### src/rtl/apb_mux_pkg.sv
// apb_mux_pkg: shared types and widths for the APB slave mux with timeout watchdog
//   state_t   - access FSM states (IDLE, WAIT, ABORT)
//   MAX_PORTS - upper bound on slave ports
//   DEC_W     - width of the address decode field
//   CNT_W     - width of the wait-cycle counter
//   FAULT_W   - width of the saturating fault counter
package apb_mux_pkg;
    localparam int MAX_PORTS = 16;
    localparam int DEC_W     = 4;
    localparam int CNT_W     = 16;
    localparam int FAULT_W   = 8;
    typedef enum logic [1:0] {IDLE, WAIT, ABORT} state_t;
endpackage

### src/rtl/apb_tmo_counter.sv
// apb_tmo_counter: wait-cycle counter with timeout compare, plus saturating fault counter
//   clk, rst   - clock, synchronous active-high reset
//   clr_cnt    - clear the wait counter (access not in WAIT next cycle)
//   inc_cnt    - count one stalled access-phase cycle
//   inc_fault  - count one error completion generated by the mux
//   clr_fault  - clear fault_cnt; wins over inc_fault
//   tmo_hit    - wait counter has reached TIMEOUT-1 (never when TIMEOUT=0)
//   fault_cnt  - saturating error-completion count
module apb_tmo_counter
    import apb_mux_pkg::*;
#(
    parameter int unsigned TIMEOUT = 256
) (
    input  logic               clk,
    input  logic               rst,
    input  logic               clr_cnt,
    input  logic               inc_cnt,
    input  logic               inc_fault,
    input  logic               clr_fault,
    output logic               tmo_hit,
    output logic [FAULT_W-1:0] fault_cnt
);
    localparam logic [CNT_W-1:0] LIMIT = CNT_W'(TIMEOUT == 0 ? 0 : TIMEOUT - 1);

    logic [CNT_W-1:0] cnt;

    assign tmo_hit = (TIMEOUT != 0) && (cnt == LIMIT);

    always_ff @(posedge clk) begin
        if (rst || clr_cnt)
            cnt <= '0;
        else if (inc_cnt)
            cnt <= cnt + 1'b1;
    end

    always_ff @(posedge clk) begin
        if (rst || clr_fault)
            fault_cnt <= '0;
        else if (inc_fault && fault_cnt != '1)
            fault_cnt <= fault_cnt + 1'b1;
    end
endmodule

### src/rtl/apb_slave_mux_tmo.sv
// apb_slave_mux_tmo: APB slave mux decoding paddr to NUM_PORTS slaves, with per-access timeout abort
//   apb_root_clk, apb_root_rst - clock, synchronous active-high reset
//   paddr, psel, penable       - master request
//   prdata, pready, pslverr    - muxed response to master
//   psel_o                     - per-slave select
//   pready_i, prdata_i, pslverr_i - per-slave responses (prdata_i port i at [32i+31:32i])
//   tmo_flag, tmo_port         - sticky timeout flag and last timed-out port
//   fault_cnt                  - saturating count of generated error completions
//   tmo_clr                    - clears tmo_flag, tmo_port and fault_cnt
module apb_slave_mux_tmo
    import apb_mux_pkg::*;
#(
    parameter int                   NUM_PORTS = 16,
    parameter int                   DEC_LSB   = 12,
    parameter logic [MAX_PORTS-1:0] PORT_EN   = 16'h0001,
    parameter int unsigned          TIMEOUT   = 256
) (
    input  logic                    apb_root_clk,
    input  logic                    apb_root_rst,
    input  logic [31:0]             paddr,
    input  logic                    psel,
    input  logic                    penable,
    output logic [31:0]             prdata,
    output logic                    pready,
    output logic                    pslverr,
    output logic [NUM_PORTS-1:0]    psel_o,
    input  logic [NUM_PORTS-1:0]    pready_i,
    input  logic [32*NUM_PORTS-1:0] prdata_i,
    input  logic [NUM_PORTS-1:0]    pslverr_i,
    output logic                    tmo_flag,
    output logic [DEC_W-1:0]        tmo_port,
    output logic [FAULT_W-1:0]      fault_cnt,
    input  logic                    tmo_clr
);
    state_t               state_q, state_d;
    logic [DEC_W-1:0]     idx;
    logic                 mapped, access, sel_rdy, err_cpl, tmo_hit;
    logic [MAX_PORTS-1:0] rdy_pad, err_pad;
    logic [31:0]          rd_pad [MAX_PORTS];
    logic                 unused_paddr;

    assign unused_paddr = ^paddr;
    assign idx    = paddr[DEC_LSB+DEC_W-1:DEC_LSB];
    assign mapped = (int'(idx) < NUM_PORTS) && PORT_EN[idx];
    assign access = psel && penable;

    // Pad slave responses to MAX_PORTS so any 4-bit idx indexes safely.
    for (genvar i = 0; i < MAX_PORTS; i++) begin : g_pad
        if (i < NUM_PORTS) begin : g_on
            assign rdy_pad[i] = pready_i[i];
            assign err_pad[i] = pslverr_i[i];
            assign rd_pad[i]  = prdata_i[32*i +: 32];
        end else begin : g_off
            assign rdy_pad[i] = 1'b0;
            assign err_pad[i] = 1'b0;
            assign rd_pad[i]  = '0;
        end
    end

    for (genvar i = 0; i < NUM_PORTS; i++) begin : g_sel
        assign psel_o[i] = psel && mapped && (idx == DEC_W'(i)) && (state_q != ABORT);
    end

    assign sel_rdy = rdy_pad[idx];
    // ABORT overrides the slave; any late pready_i in that cycle is ignored.
    assign err_cpl = (state_q == ABORT) || !mapped;
    assign pready  = !psel || err_cpl || sel_rdy;
    assign pslverr = psel && (err_cpl || err_pad[idx]);
    assign prdata  = (psel && !err_cpl) ? rd_pad[idx] : '0;

    always_comb begin
        state_d = state_q;
        case (state_q)
            IDLE:    if (access && mapped && !sel_rdy) state_d = tmo_hit ? ABORT : WAIT;
            WAIT:    if (!psel || sel_rdy) state_d = IDLE;
                     else if (penable && tmo_hit) state_d = ABORT;
            ABORT:   state_d = IDLE;
            default: state_d = IDLE;
        endcase
    end

    always_ff @(posedge apb_root_clk) begin
        if (apb_root_rst)
            state_q <= IDLE;
        else
            state_q <= state_d;
    end

    always_ff @(posedge apb_root_clk) begin
        if (apb_root_rst || tmo_clr) begin
            tmo_flag <= 1'b0;
            tmo_port <= '0;
        end else if (state_q != ABORT && state_d == ABORT) begin
            tmo_flag <= 1'b1;
            tmo_port <= idx;
        end
    end

    // The counter only survives while the access stays in WAIT.
    apb_tmo_counter #(.TIMEOUT(TIMEOUT)) u_cnt (
        .clk       (apb_root_clk),
        .rst       (apb_root_rst),
        .clr_cnt   (state_d != WAIT),
        .inc_cnt   (access && !sel_rdy),
        .inc_fault ((access && !mapped) || state_q == ABORT),
        .clr_fault (tmo_clr),
        .tmo_hit   (tmo_hit),
        .fault_cnt (fault_cnt)
    );
endmodule

### config.mk
export PLATFORM = asap7
export DESIGN_NAME = apb_slave_mux_tmo
export DESIGN_NICKNAME = d
export VERILOG_FILES = /design/src/rtl/apb_mux_pkg.sv /design/src/rtl/apb_tmo_counter.sv /design/src/rtl/apb_slave_mux_tmo.sv
export SDC_FILE = /design/constraint.sdc
export NUM_CORES = 1
export LEC_CHECK = 0
export BUFFER_PORTS_ARGS = -buffer_cell BUFx3_ASAP7_75t_R
export CORE_AREA = 1 1 21.4 21.6
export CORNER = TC
export DETAILED_ROUTE_END_ITERATION = 10
export DIE_AREA = 0 0 22.4 22.6
export PLACE_DENSITY = 0.63
export SETUP_SLACK_MARGIN = 5.0
export SLEW_MARGIN = 20
export SYNTH_ARGS = -nofsm -noshare
export SYNTH_HDL_FRONTEND = slang
export SYNTH_SLANG_ARGS = --single-unit
### constraint.sdc
# times in ps, capacitances in fF
create_clock -name apb_root_clk -period 425 [get_ports apb_root_clk]
set_input_delay 42.5 -clock apb_root_clk [delete_from_list [all_inputs] [get_ports apb_root_clk]]
set_output_delay 42.5 -clock apb_root_clk [all_outputs]
set_load 0.5 [all_outputs]
==> results of run 1 <==
-- synth_stat cells (2+ instances only) --
| library cell | instances |
|---|---|
| XNOR2x2 | 4 |
| NOR3x1 | 3 |
| OR2x2 | 105 |
| AO21x1 | 330 |
| BUFx2 | 128 |
| OR4x1 | 7 |
| OR3x1 | 45 |
| NOR2x1 | 5 |
| BUFx3 | 2 |
| OA22x2 | 2 |
| DFFHQNx1 | 31 |
| BUFx6f | 2 |
| AOI211x1 | 2 |
| AND3x2 | 5 |
| OAI22x1 | 2 |
| OAI21x1 | 12 |
| OA21x2 | 39 |
| AND3x1 | 2 |
| OA211x2 | 139 |
| NAND2x1 | 9 |
| AO32x1 | 2 |
| AND2x2 | 237 |
| INVx1 | 23 |
| AOI221x1 | 4 |
| AO211x2 | 2 |
| OR5x1 | 6 |
-- worst min-delay path, delay by kind of cell --
family	cells	cell delay [ps]
buffers and inverters	2	25
and+or+nand+nor	1	19
-- layout by cell type, fill, tap and decap left out, types with 2 or more instances in the layout --
master and count:
AND3x2 5, BUFx3 597, AND3x1 2, OA21x2 39, BUFx4 7, INVx1 21
OAI21x1 12, XNOR2x2 4, AOI221x1 4, BUFx10 3, AO211x2 2, TIELOx1 15
AOI211x1 2, AND2x2 237, DFFHQNx1 31, OR2x2 105, NAND2x1 9, OR4x1 7
OR3x1 45, OA22x2 2, NOR2x1 5, OAI22x1 2, OA211x2 139, NOR3x1 3
AO21x1 330, AO32x1 2, BUFx6f 11, OR5x1 6
-- power by group through the flow --
stage / combinational, W / sequential (W) / clock [W]
after floorplan: 0.000214 / 0.0000897 / 0
after global placement: 0.000349 / 0.0000897 / 0
after detailed placement: 0.000350 / 0.0000897 / 0
after CTS: 0.000351 / 0.0000862 / 0.0000676
after global routing: 0.000365 / 0.0000861 / 0.0000697
final: 0.000349 / 0.0000862 / 0.0000673
-- cells by family (layout without fill, tap and decap cells) --
group,after synthesis,after routing,share of synthesized area [%]
and+or+nand+nor,428,428,34.1
AOI/OAI and AO/OA,536,536,47.4
DFF,31,31,8.06
buffers and inverters,156,644,9.70
xor gates and xnor gates,5,5,0.715
other,1,15,0.0390
-- stage by stage --
step	instance area [um2]	hold WS, ps	utilization [%]	setup WS, ps	total power (W)
after CTS	163	17.4	39.0	18.5	0.000505
after floorplan	113	53.8	-	90.4	0.000304
after global routing	163	17.0	39.0	6.80	0.000521
after global placement	162	56.9	38.8	12.3	0.000438
final	163	17.8	39.0	16.4	0.000502
after detailed placement	162	57.5	38.8	10.9	0.000440
-- final cells by class --
| type | count | area share, % |
|---|---|---|
| clock buffers | 7 | 0.510 |
| clock inverters | 1 | 0.0448 |
| inverters | 24 | 0.716 |
| tie cells | 15 | 0.403 |
| repair buffers | 612 | 33.4 |
| well taps | 152 | 2.72 |
| flip-flops and latches | 31 | 5.55 |
| multi-input cells | 969 | 56.6 |
-- registers in the layout (all words and copies together), names as in the netlist --
signal and flops:
state_q 2, tmo_flag 1, tmo_port 4, u_cnt.cnt 16, u_cnt.fault_cnt 8
-- metal layers --
layer	track usage [%]	vias up	routed length, um	share of wire, %
M1	-	5091	-	-
M2	20.8	6427	1560	32
M3	20.8	978	2110	43
M4	7.17	364	723	15
M5	6.81	0	550	11
M6	0	0	0	0
M7	0	-	0	0
-- path summary, 6_finish.rpt --
check,cells past startpoint,slack [ps],endpoint,start
max,9,16,prdata[11],paddr[13]
min,3,18,state_q[1],apb_root_rst
max reg2reg,7,94,u_cnt.cnt[7],u_cnt.cnt[0]
min reg2reg,1,57,u_cnt.fault_cnt[7],u_cnt.fault_cnt[7]
==> summary.txt, run 1 <==
Status
  • Status: finished, final reports clean

Floorplan
  • I/O pin cnt: 644
  • Total Die Area: 506 um2
  • Die Ht: 22.6 um
  • Core area: 418 um2
  • # rows: 76
  • Die X: 22.4 um
  • Initial core utilization: 26.8%

GRT
  • Largest net degree at the start of global routing: 110
  • Vias in the first global route: 12800
  • Gr usage total: 11.2%
  • Grt total ovfl: 0
  • First-pass GRT wire length: 7090 um

Power
  • LEAKAGE: 162 nW
  • NetSw: 0.000151 W
  • Pwr dens: 3080 nW/um2
  • Sw frac: 30.1%
  • Sequential power share: 17.2%
  • Clock power share: 13.4%
  • Worst IR Drop VDD: 1.61 mV
  • Pint: 0.000351 W
  • Logic pwr share: 69.4%

CTS
  • Longest Clk Path Bufs: 2
  • Clock-pin transition on the worst setup and hold timing paths: 21 ps
  • H-tree depth: 2
  • CTS Sinks: 31
  • Worst-skew pair later-pin latency: 55 ps
  • Cts hold-fix bufs: 0
  • Post-cts resize count: 0
  • Post-CTS setup buffers: 0
  • Clk root buf: BUFx4
  • TritonCTS clock tree: done
  • Clock buffer count from CTS: 5

Cells and area
  • # diodes: 0
  • Filler cells: 2350
  • Storage cell area: 9.04 um2
  • Share of layout cells above drive strength 1: 69.9%
  • Nets: 2239
  • Area of the multi-input gates: 92.2 um2
  • Syn-to-layout area delta: 45.2%
  • Layout Cells excl Fill: 1811

STA
  • Final hold violations: 0
  • Max_slew headroom: 46.3%
  • Finish-stage setup viols: 0
  • Period minus WS final: 409 ps
  • Crit share post-route: 96.1%
  • Clk_skew: 3.09 ps
  • FMAX: 2.45 GHz
  • Max Slew Vio Count: 0
  • Worst-margin pin slew: 172 ps
  • Setup TNS: 0 ps
  • RSZ-0062 raised after global routing: false

Setup path
  • Slowest cell delay on critical path: 42 ps
  • Critical path's top delay family: buffers and inverters
  • Worst setup EP type: primary output
  • CP Class: in -> out
  • Critical Path RT: 383 ps
  • Critical path cell sequence: BUFx4 -> INVx4 -> BUFx6f -> AO21x1 -> OR2x2 -> OA211x2 -> OR3x1 -> OA211x2 -> BUFx3
  • Crit-path max FO: 50
  • CP Buf/Inv Count: 4
  • Critical path launch point type: input pin
  • Worst path arrival time: 366 ps
  • Slowest library cell on the worst path: BUFx6f
  • Most frequent CP cell: OA211x2

Routing
  • Routed Antenna Nets: 0
  • Vias: 12900
  • Detailed Route Iter0 Violations: 306
  • First-pass DRT Iterations: 4
  • Drt drc: 0
  • Final WL: 4940 um
  • Drt wl/cell: 2.73 um
  • Routed vias/inst: 7.10

Synth
  • Seq/Total Area, Yosys: 8.06%
  • Async S/R FF share, synth: 0%
  • Netlist cell types: 35
  • Top cells by area, synth: AO21x1 (26%), AND2x2 (18%), OA211x2 (14%)
  • Mean Syn Cell Area: 0.0969 um2
  • Cell taking the most area after synthesis: AO21x1
  • Top FF cell, synth: DFFHQNx1
  • Synth Register Bits: 31
  • Top cell type's share of synthesized area: 25.7%
  • Ys Warns: 1
  • Syn Std Cell Area: 112 um2
  • Synthesized instance count: 1157

Place
  • Number of port buffers: 585
  • Post-DP HPWL: 4130 um
  • Cells after DPL: 1803
  • RePlAce Congestion: 0.582

Run
  • Max Cap Violations: 0

Hold path
  • HP Class: in -> reg
Power figures use the tool's default switching activity.
==> run 2, diff against run 1 <==
--- a/config.mk
+++ b/config.mk
@@ -5,11 +5,12 @@
 export SDC_FILE = /design/constraint.sdc
 export NUM_CORES = 1
 export LEC_CHECK = 0
-export BUFFER_PORTS_ARGS = -buffer_cell BUFx3_ASAP7_75t_R
+export BUFFER_PORTS_ARGS = -buffer_cell BUFx2_ASAP7_75t_R
 export CORE_AREA = 1 1 21.4 21.6
 export CORNER = TC
 export DETAILED_ROUTE_END_ITERATION = 10
 export DIE_AREA = 0 0 22.4 22.6
+export GPL_ROUTABILITY_DRIVEN = 0
 export PLACE_DENSITY = 0.63
 export SETUP_SLACK_MARGIN = 5.0
 export SLEW_MARGIN = 20
==> summary.txt, run 2 (same netlist as run 1, synthesis figures left out) <==
Routing
  • Drt wl/cell: 2.67 um
  • WL M3: 2150 um
  • DRT M2 WL: 1530 um
  • Routed wl M4: 706 um
  • Routed Antenna Nets: 0
  • Drt drc: 0
  • First-pass DRT Iterations: 3
  • Detailed Route Iter0 Violations: 240
  • Routed vias/inst: 7.14
  • Final WL: 4860 um
  • Vias: 13000

Setup path
  • CP startpoint: paddr[12]
  • FF-to-FF Start: u_cnt.cnt[0]
  • Critical path launch point type: input pin
  • Slowest cell delay on critical path: 55 ps
  • Critical path's top delay family: compound AO/OA/AOI/OAI gates
  • Most frequent CP cell: AO21x1
  • Cell count along the critical path: 9
  • Worst r2r dst: u_cnt.cnt[15]
  • CP Class: in -> out
  • CP Buf/Inv Count: 3
  • Worst r2r path cells: 7
  • CP endpoint: prdata[10]
  • Worst setup EP type: primary output
  • Critical path cell sequence: BUFx4 -> BUFx6f -> AND2x2 -> AO21x1 -> AO21x1 -> AO21x1 -> OA21x2 -> OA211x2 -> BUFx2
  • Crit-path max FO: 75
  • Internal reg-to-reg setup slack: 95 ps
  • Worst path arrival time: 368 ps
  • Critical Path RT: 383 ps
  • Slowest library cell on the worst path: AND2x2

Place
  • Cell Area, Placed: 154 um2
  • Post-DP HPWL: 4060 um
  • Number of port buffers: 585
  • Dpl ws: -0.714 ps

STA
  • Worst-margin pin slew: 176 ps
  • Max_slew headroom: 44.9%
  • Finish-stage setup viols: 0
  • Crit share post-route: 96.6%
  • Final hold violations: 0
  • FMAX: 2.44 GHz
  • Clk_skew: 3.28 ps
  • Setup WS post-layout: 14.4 ps
  • RSZ-0062 raised after global routing: false
  • Period minus WS final: 411 ps
  • Max Slew Vio Count: 0

Floorplan
  • I/O pin cnt: 644
  • Core area: 418 um2
  • Total Die Area: 506 um2
  • Die Ht: 22.6 um
  • Die X: 22.4 um
  • Initial core utilization: 26.8%
  • # rows: 76

GRT
  • Largest net degree at the start of global routing: 76
  • Gr usage total: 11.0%
  • Grt total ovfl: 0
  • First-pass GRT wire length: 7010 um
  • Vias in the first global route: 12800

CTS
  • Clock-pin transition on the worst setup and hold timing paths: 20 ps
  • TritonCTS clock tree: done
  • Worst-skew pair later-pin latency: 54 ps
  • Longest Clk Path Bufs: 2
  • Cts hold-fix bufs: 0
  • Clock buffer count from CTS: 5
  • CTS Sinks: 31
  • Clk root buf: BUFx4
  • Post-CTS setup buffers: 0
  • Post-cts resize count: 0
  • H-tree depth: 2

Cells and area
  • Nets: 2247
  • Filler cells: 2235
  • Largest regs: u_cnt.cnt (16), u_cnt.fault_cnt (8), tmo_port (4)
  • Most common cell after layout, fill and taps aside: BUFx2
  • # diodes: 0
  • Share of layout cells above drive strength 1: 70.0%
  • Area of the multi-input gates: 92.2 um2
  • Finished layout cell area: 155 um2
  • Syn-to-layout area delta: 38.0%
  • Biggest register: u_cnt.cnt
  • Storage cell area: 9.04 um2
  • Commonest cells after routing, fill and taps aside: BUFx2 (584), AO21x1 (330), AND2x2 (237)
  • Max reg flops: 16

Status
  • Status: finished, final reports clean

Power
  • Worst IR Drop VDD: 1.08 mV
  • Pwr dens: 2980 nW/um2
  • LEAKAGE: 141 nW

Hold path
  • HP Class: in -> reg

Run
  • Max Cap Violations: 0
## run 2: stage by stage
stage	utilization (%)	hold WS (ps)	instances	TNS, ps	power, W
floorplan	-	53.8	1171	0	0.000304
global placement	36.9	56.7	1811	-0.365	0.000411
detailed placement	36.9	58.0	1811	-1.43	0.000413
CTS	37.0	20.8	1818	0	0.000464
global route	37.0	20.0	1818	0	0.000481
finish	37.0	21.4	1818	0	0.000462
## run 2: tightest hold or removal path: stages
cell    delay (ps)
BUFx2           19
INVx1            8
AND2x2          19
## run 2: routing by layer
| layer | up-vias | track usage (%) |
|---|---|---|
| M7 | - | 0 |
| M4 | 357 | 6.85 |
| M1 | 5106 | - |
| M6 | 0 | 0 |
| M5 | 4 | 5.66 |
| M3 | 1047 | 21.4 |
| M2 | 6470 | 20.4 |
## run 2: worst min path at each step
stage	slack (ps)	endpoint	depth (start not counted)	from
after floorplan	54	state_q[1]	2	apb_root_rst
after global placement	57	u_cnt.fault_cnt[7]	1	u_cnt.fault_cnt[7]
after detailed placement	58	tmo_port[3]	1	tmo_port[3]
after CTS	21	state_q[1]	3	apb_root_rst
after global routing	20	state_q[1]	3	apb_root_rst
final	21	state_q[1]	3	apb_root_rst
## run 2: area by class of cell
cell class,instances,share of cell area [%]
sequential,31,5.84
tie,15,0.424
timing repair buffer,620,30.1
multi-input combinational,969,59.6
tap,152,2.86
clock buffer,6,0.377
clock inverter,1,0.0471
inverter,24,0.754
## run 2: power breakdown
part,internal (W),switching (W)
clock,0.0000245,0.0000292
sequential,0.0000861,0.0000000884
combinational,0.000200,0.000122
total,0.000311,0.000151
==> run 3, diff against run 2 <==
--- a/config.mk
+++ b/config.mk
@@ -11,6 +11,7 @@
 export DETAILED_ROUTE_END_ITERATION = 10
 export DIE_AREA = 0 0 22.4 22.6
 export GPL_ROUTABILITY_DRIVEN = 0
+export MAX_ROUTING_LAYER = M5
 export PLACE_DENSITY = 0.63
 export SETUP_SLACK_MARGIN = 5.0
 export SLEW_MARGIN = 20
==> summary.txt, run 3 (same netlist as run 1, synthesis figures left out) <==
Hold path
  • HP Class: in -> reg

Cells and area
  • Share of layout cells above drive strength 1: 70.0%
  • Filler cells: 2247
  • # diodes: 0
  • Syn-to-layout area delta: 38.1%
  • Final Util: 37.1%
  • Finished layout cell area: 155 um2
  • Biggest register: u_cnt.cnt
  • Max reg flops: 16
  • Most common cell after layout, fill and taps aside: BUFx2
  • Nets: 2247
  • Largest regs: u_cnt.cnt (16), u_cnt.fault_cnt (8), tmo_port (4)
  • Commonest cells after routing, fill and taps aside: BUFx2 (583), AO21x1 (330), AND2x2 (237)

CTS
  • Post-cts resize count: 0
  • Clock buffer count from CTS: 5
  • TritonCTS clock tree: done
  • Post-CTS setup buffers: 0
  • Longest Clk Path Bufs: 2
  • H-tree depth: 2
  • Clk root buf: BUFx4
  • Cts hold-fix bufs: 0
  • Clock-pin transition on the worst setup and hold timing paths: 20 ps
  • CTS Sinks: 31
  • Worst-skew pair later-pin latency: 55 ps

Routing
  • DRT M2 WL: 1610 um
  • Routed vias/inst: 7.17
  • Routed Antenna Nets: 0
  • First-pass DRT Iterations: 4
  • Drt wl/cell: 2.69 um
  • Detailed Route Iter0 Violations: 365
  • WL M3: 2180 um
  • Vias: 13100
  • Drt drc: 0
  • Final WL: 4890 um
  • Routed wl M4: 654 um

STA
  • Finish-stage setup viols: 0
  • Worst hold margin: 22.1 ps
  • Max_slew headroom: 49.4%
  • Max Slew Vio Count: 0
  • Crit share post-route: 95.6%
  • Period minus WS final: 406 ps
  • Final hold violations: 0
  • Setup TNS: 0 ps
  • Clk_skew: 3.40 ps
  • Worst-margin pin slew: 162 ps
  • FMAX: 2.46 GHz
  • RSZ-0062 raised after global routing: false

Floorplan
  • # rows: 76
  • Die X: 22.4 um
  • I/O pin cnt: 644
  • Core area: 418 um2
  • Initial core utilization: 26.8%
  • Total Die Area: 506 um2
  • Die Ht: 22.6 um

GRT
  • Grt total ovfl: 0
  • Gr usage total: 14.4%
  • Largest net degree at the start of global routing: 77
  • Vias in the first global route: 12700
  • First-pass GRT wire length: 7030 um

Power
  • Logic pwr share: 67.7%
  • LEAKAGE: 141 nW
  • Pwr dens: 3070 nW/um2
  • Clock power share: 14.2%
  • Pint: 0.000322 W
  • Sw frac: 32.3%
  • Sequential power share: 18.1%
  • NetSw: 0.000154 W
  • Worst IR Drop VDD: 1.52 mV

Setup path
  • Worst path arrival time: 364 ps
  • CP Class: in -> out
  • Critical path cell sequence: BUFx4 -> INVx5 -> BUFx6f -> OA211x2 -> OR3x1 -> OA211x2 -> BUFx2
  • Crit-path max FO: 63
  • CP Buf/Inv Count: 4
  • Slowest cell delay on critical path: 56 ps
  • Critical Path RT: 383 ps
  • Worst setup EP type: primary output
  • Critical path launch point type: input pin
  • Most frequent CP cell: OA211x2
  • Critical path's top delay family: buffers and inverters
  • Slowest library cell on the worst path: OA211x2

Status
  • Status: finished, final reports clean

Place
  • Post-DP HPWL: 4070 um
  • Number of port buffers: 585
  • Cell Area, Placed: 154 um2

Run
  • Max Cap Violations: 0
run 3: changes by cell type in the layout (fill, tap and decap cells not counted):
cell	delta
BUFx10	+1
BUFx2	-1
BUFx4f	+1
BUFx6f	-2
BUFx3	+2
run 3: through the flow:
stage                     instances  total power [W]  worst slack, ps
final                          1819         0.000476             18.8
after floorplan                1171         0.000304             90.4
after global routing           1819         0.000493             18.5
after global placement         1811         0.000411             23.2
after CTS                      1819         0.000477             38.5
after detailed placement       1811         0.000412             19.1
run 3: layout make-up:
class / instances / area, um2 / share of cell area, %
Tie cell: 15 / 0.656 / 0.424
Multi-Input combinational cell: 969 / 92.2 / 59.5
Tap cell: 152 / 4.43 / 2.86
Inverter: 24 / 1.17 / 0.753
Timing Repair Buffer: 620 / 46.5 / 30.0
Clock inverter: 1 / 0.0729 / 0.0471
Clock buffer: 7 / 0.831 / 0.537
Sequential cell: 31 / 9.04 / 5.84
run 3: power by group through the flow:
stage	combinational [W]	sequential, W	clock (W)
after floorplan	0.000214	0.0000897	0
after global placement	0.000321	0.0000897	0
after detailed placement	0.000323	0.0000897	0
after CTS	0.000323	0.0000862	0.0000677
after global routing	0.000337	0.0000861	0.0000705
final	0.000322	0.0000861	0.0000676
run 3: routing by layer:
metal | vias to the layer above | track usage, % | part of all wire [%]
M3 | 1083 | 21.7 | 45
M7 | - | - | 0
M4 | 349 | 5.70 | 13
M1 | 5107 | - | -
M5 | 0 | 5.22 | 9.0
M2 | 6511 | 21.6 | 33
M6 | 0 | - | 0
run 3: tightest hold or removal path: stages:
cell,delay [ps]
BUFx2,20
INVx1,9
AND2x2,19
run 3: final timing paths:
kind                            depth (start not counted)          startpoint                  to  slack (ps)
worst max-delay path                                    7           paddr[12]          prdata[17]          19
worst min-delay path                                    3        apb_root_rst          state_q[1]          22
worst max register to register                          7        u_cnt.cnt[0]       u_cnt.cnt[12]          97
worst min register to register                          1  u_cnt.fault_cnt[7]  u_cnt.fault_cnt[7]          57
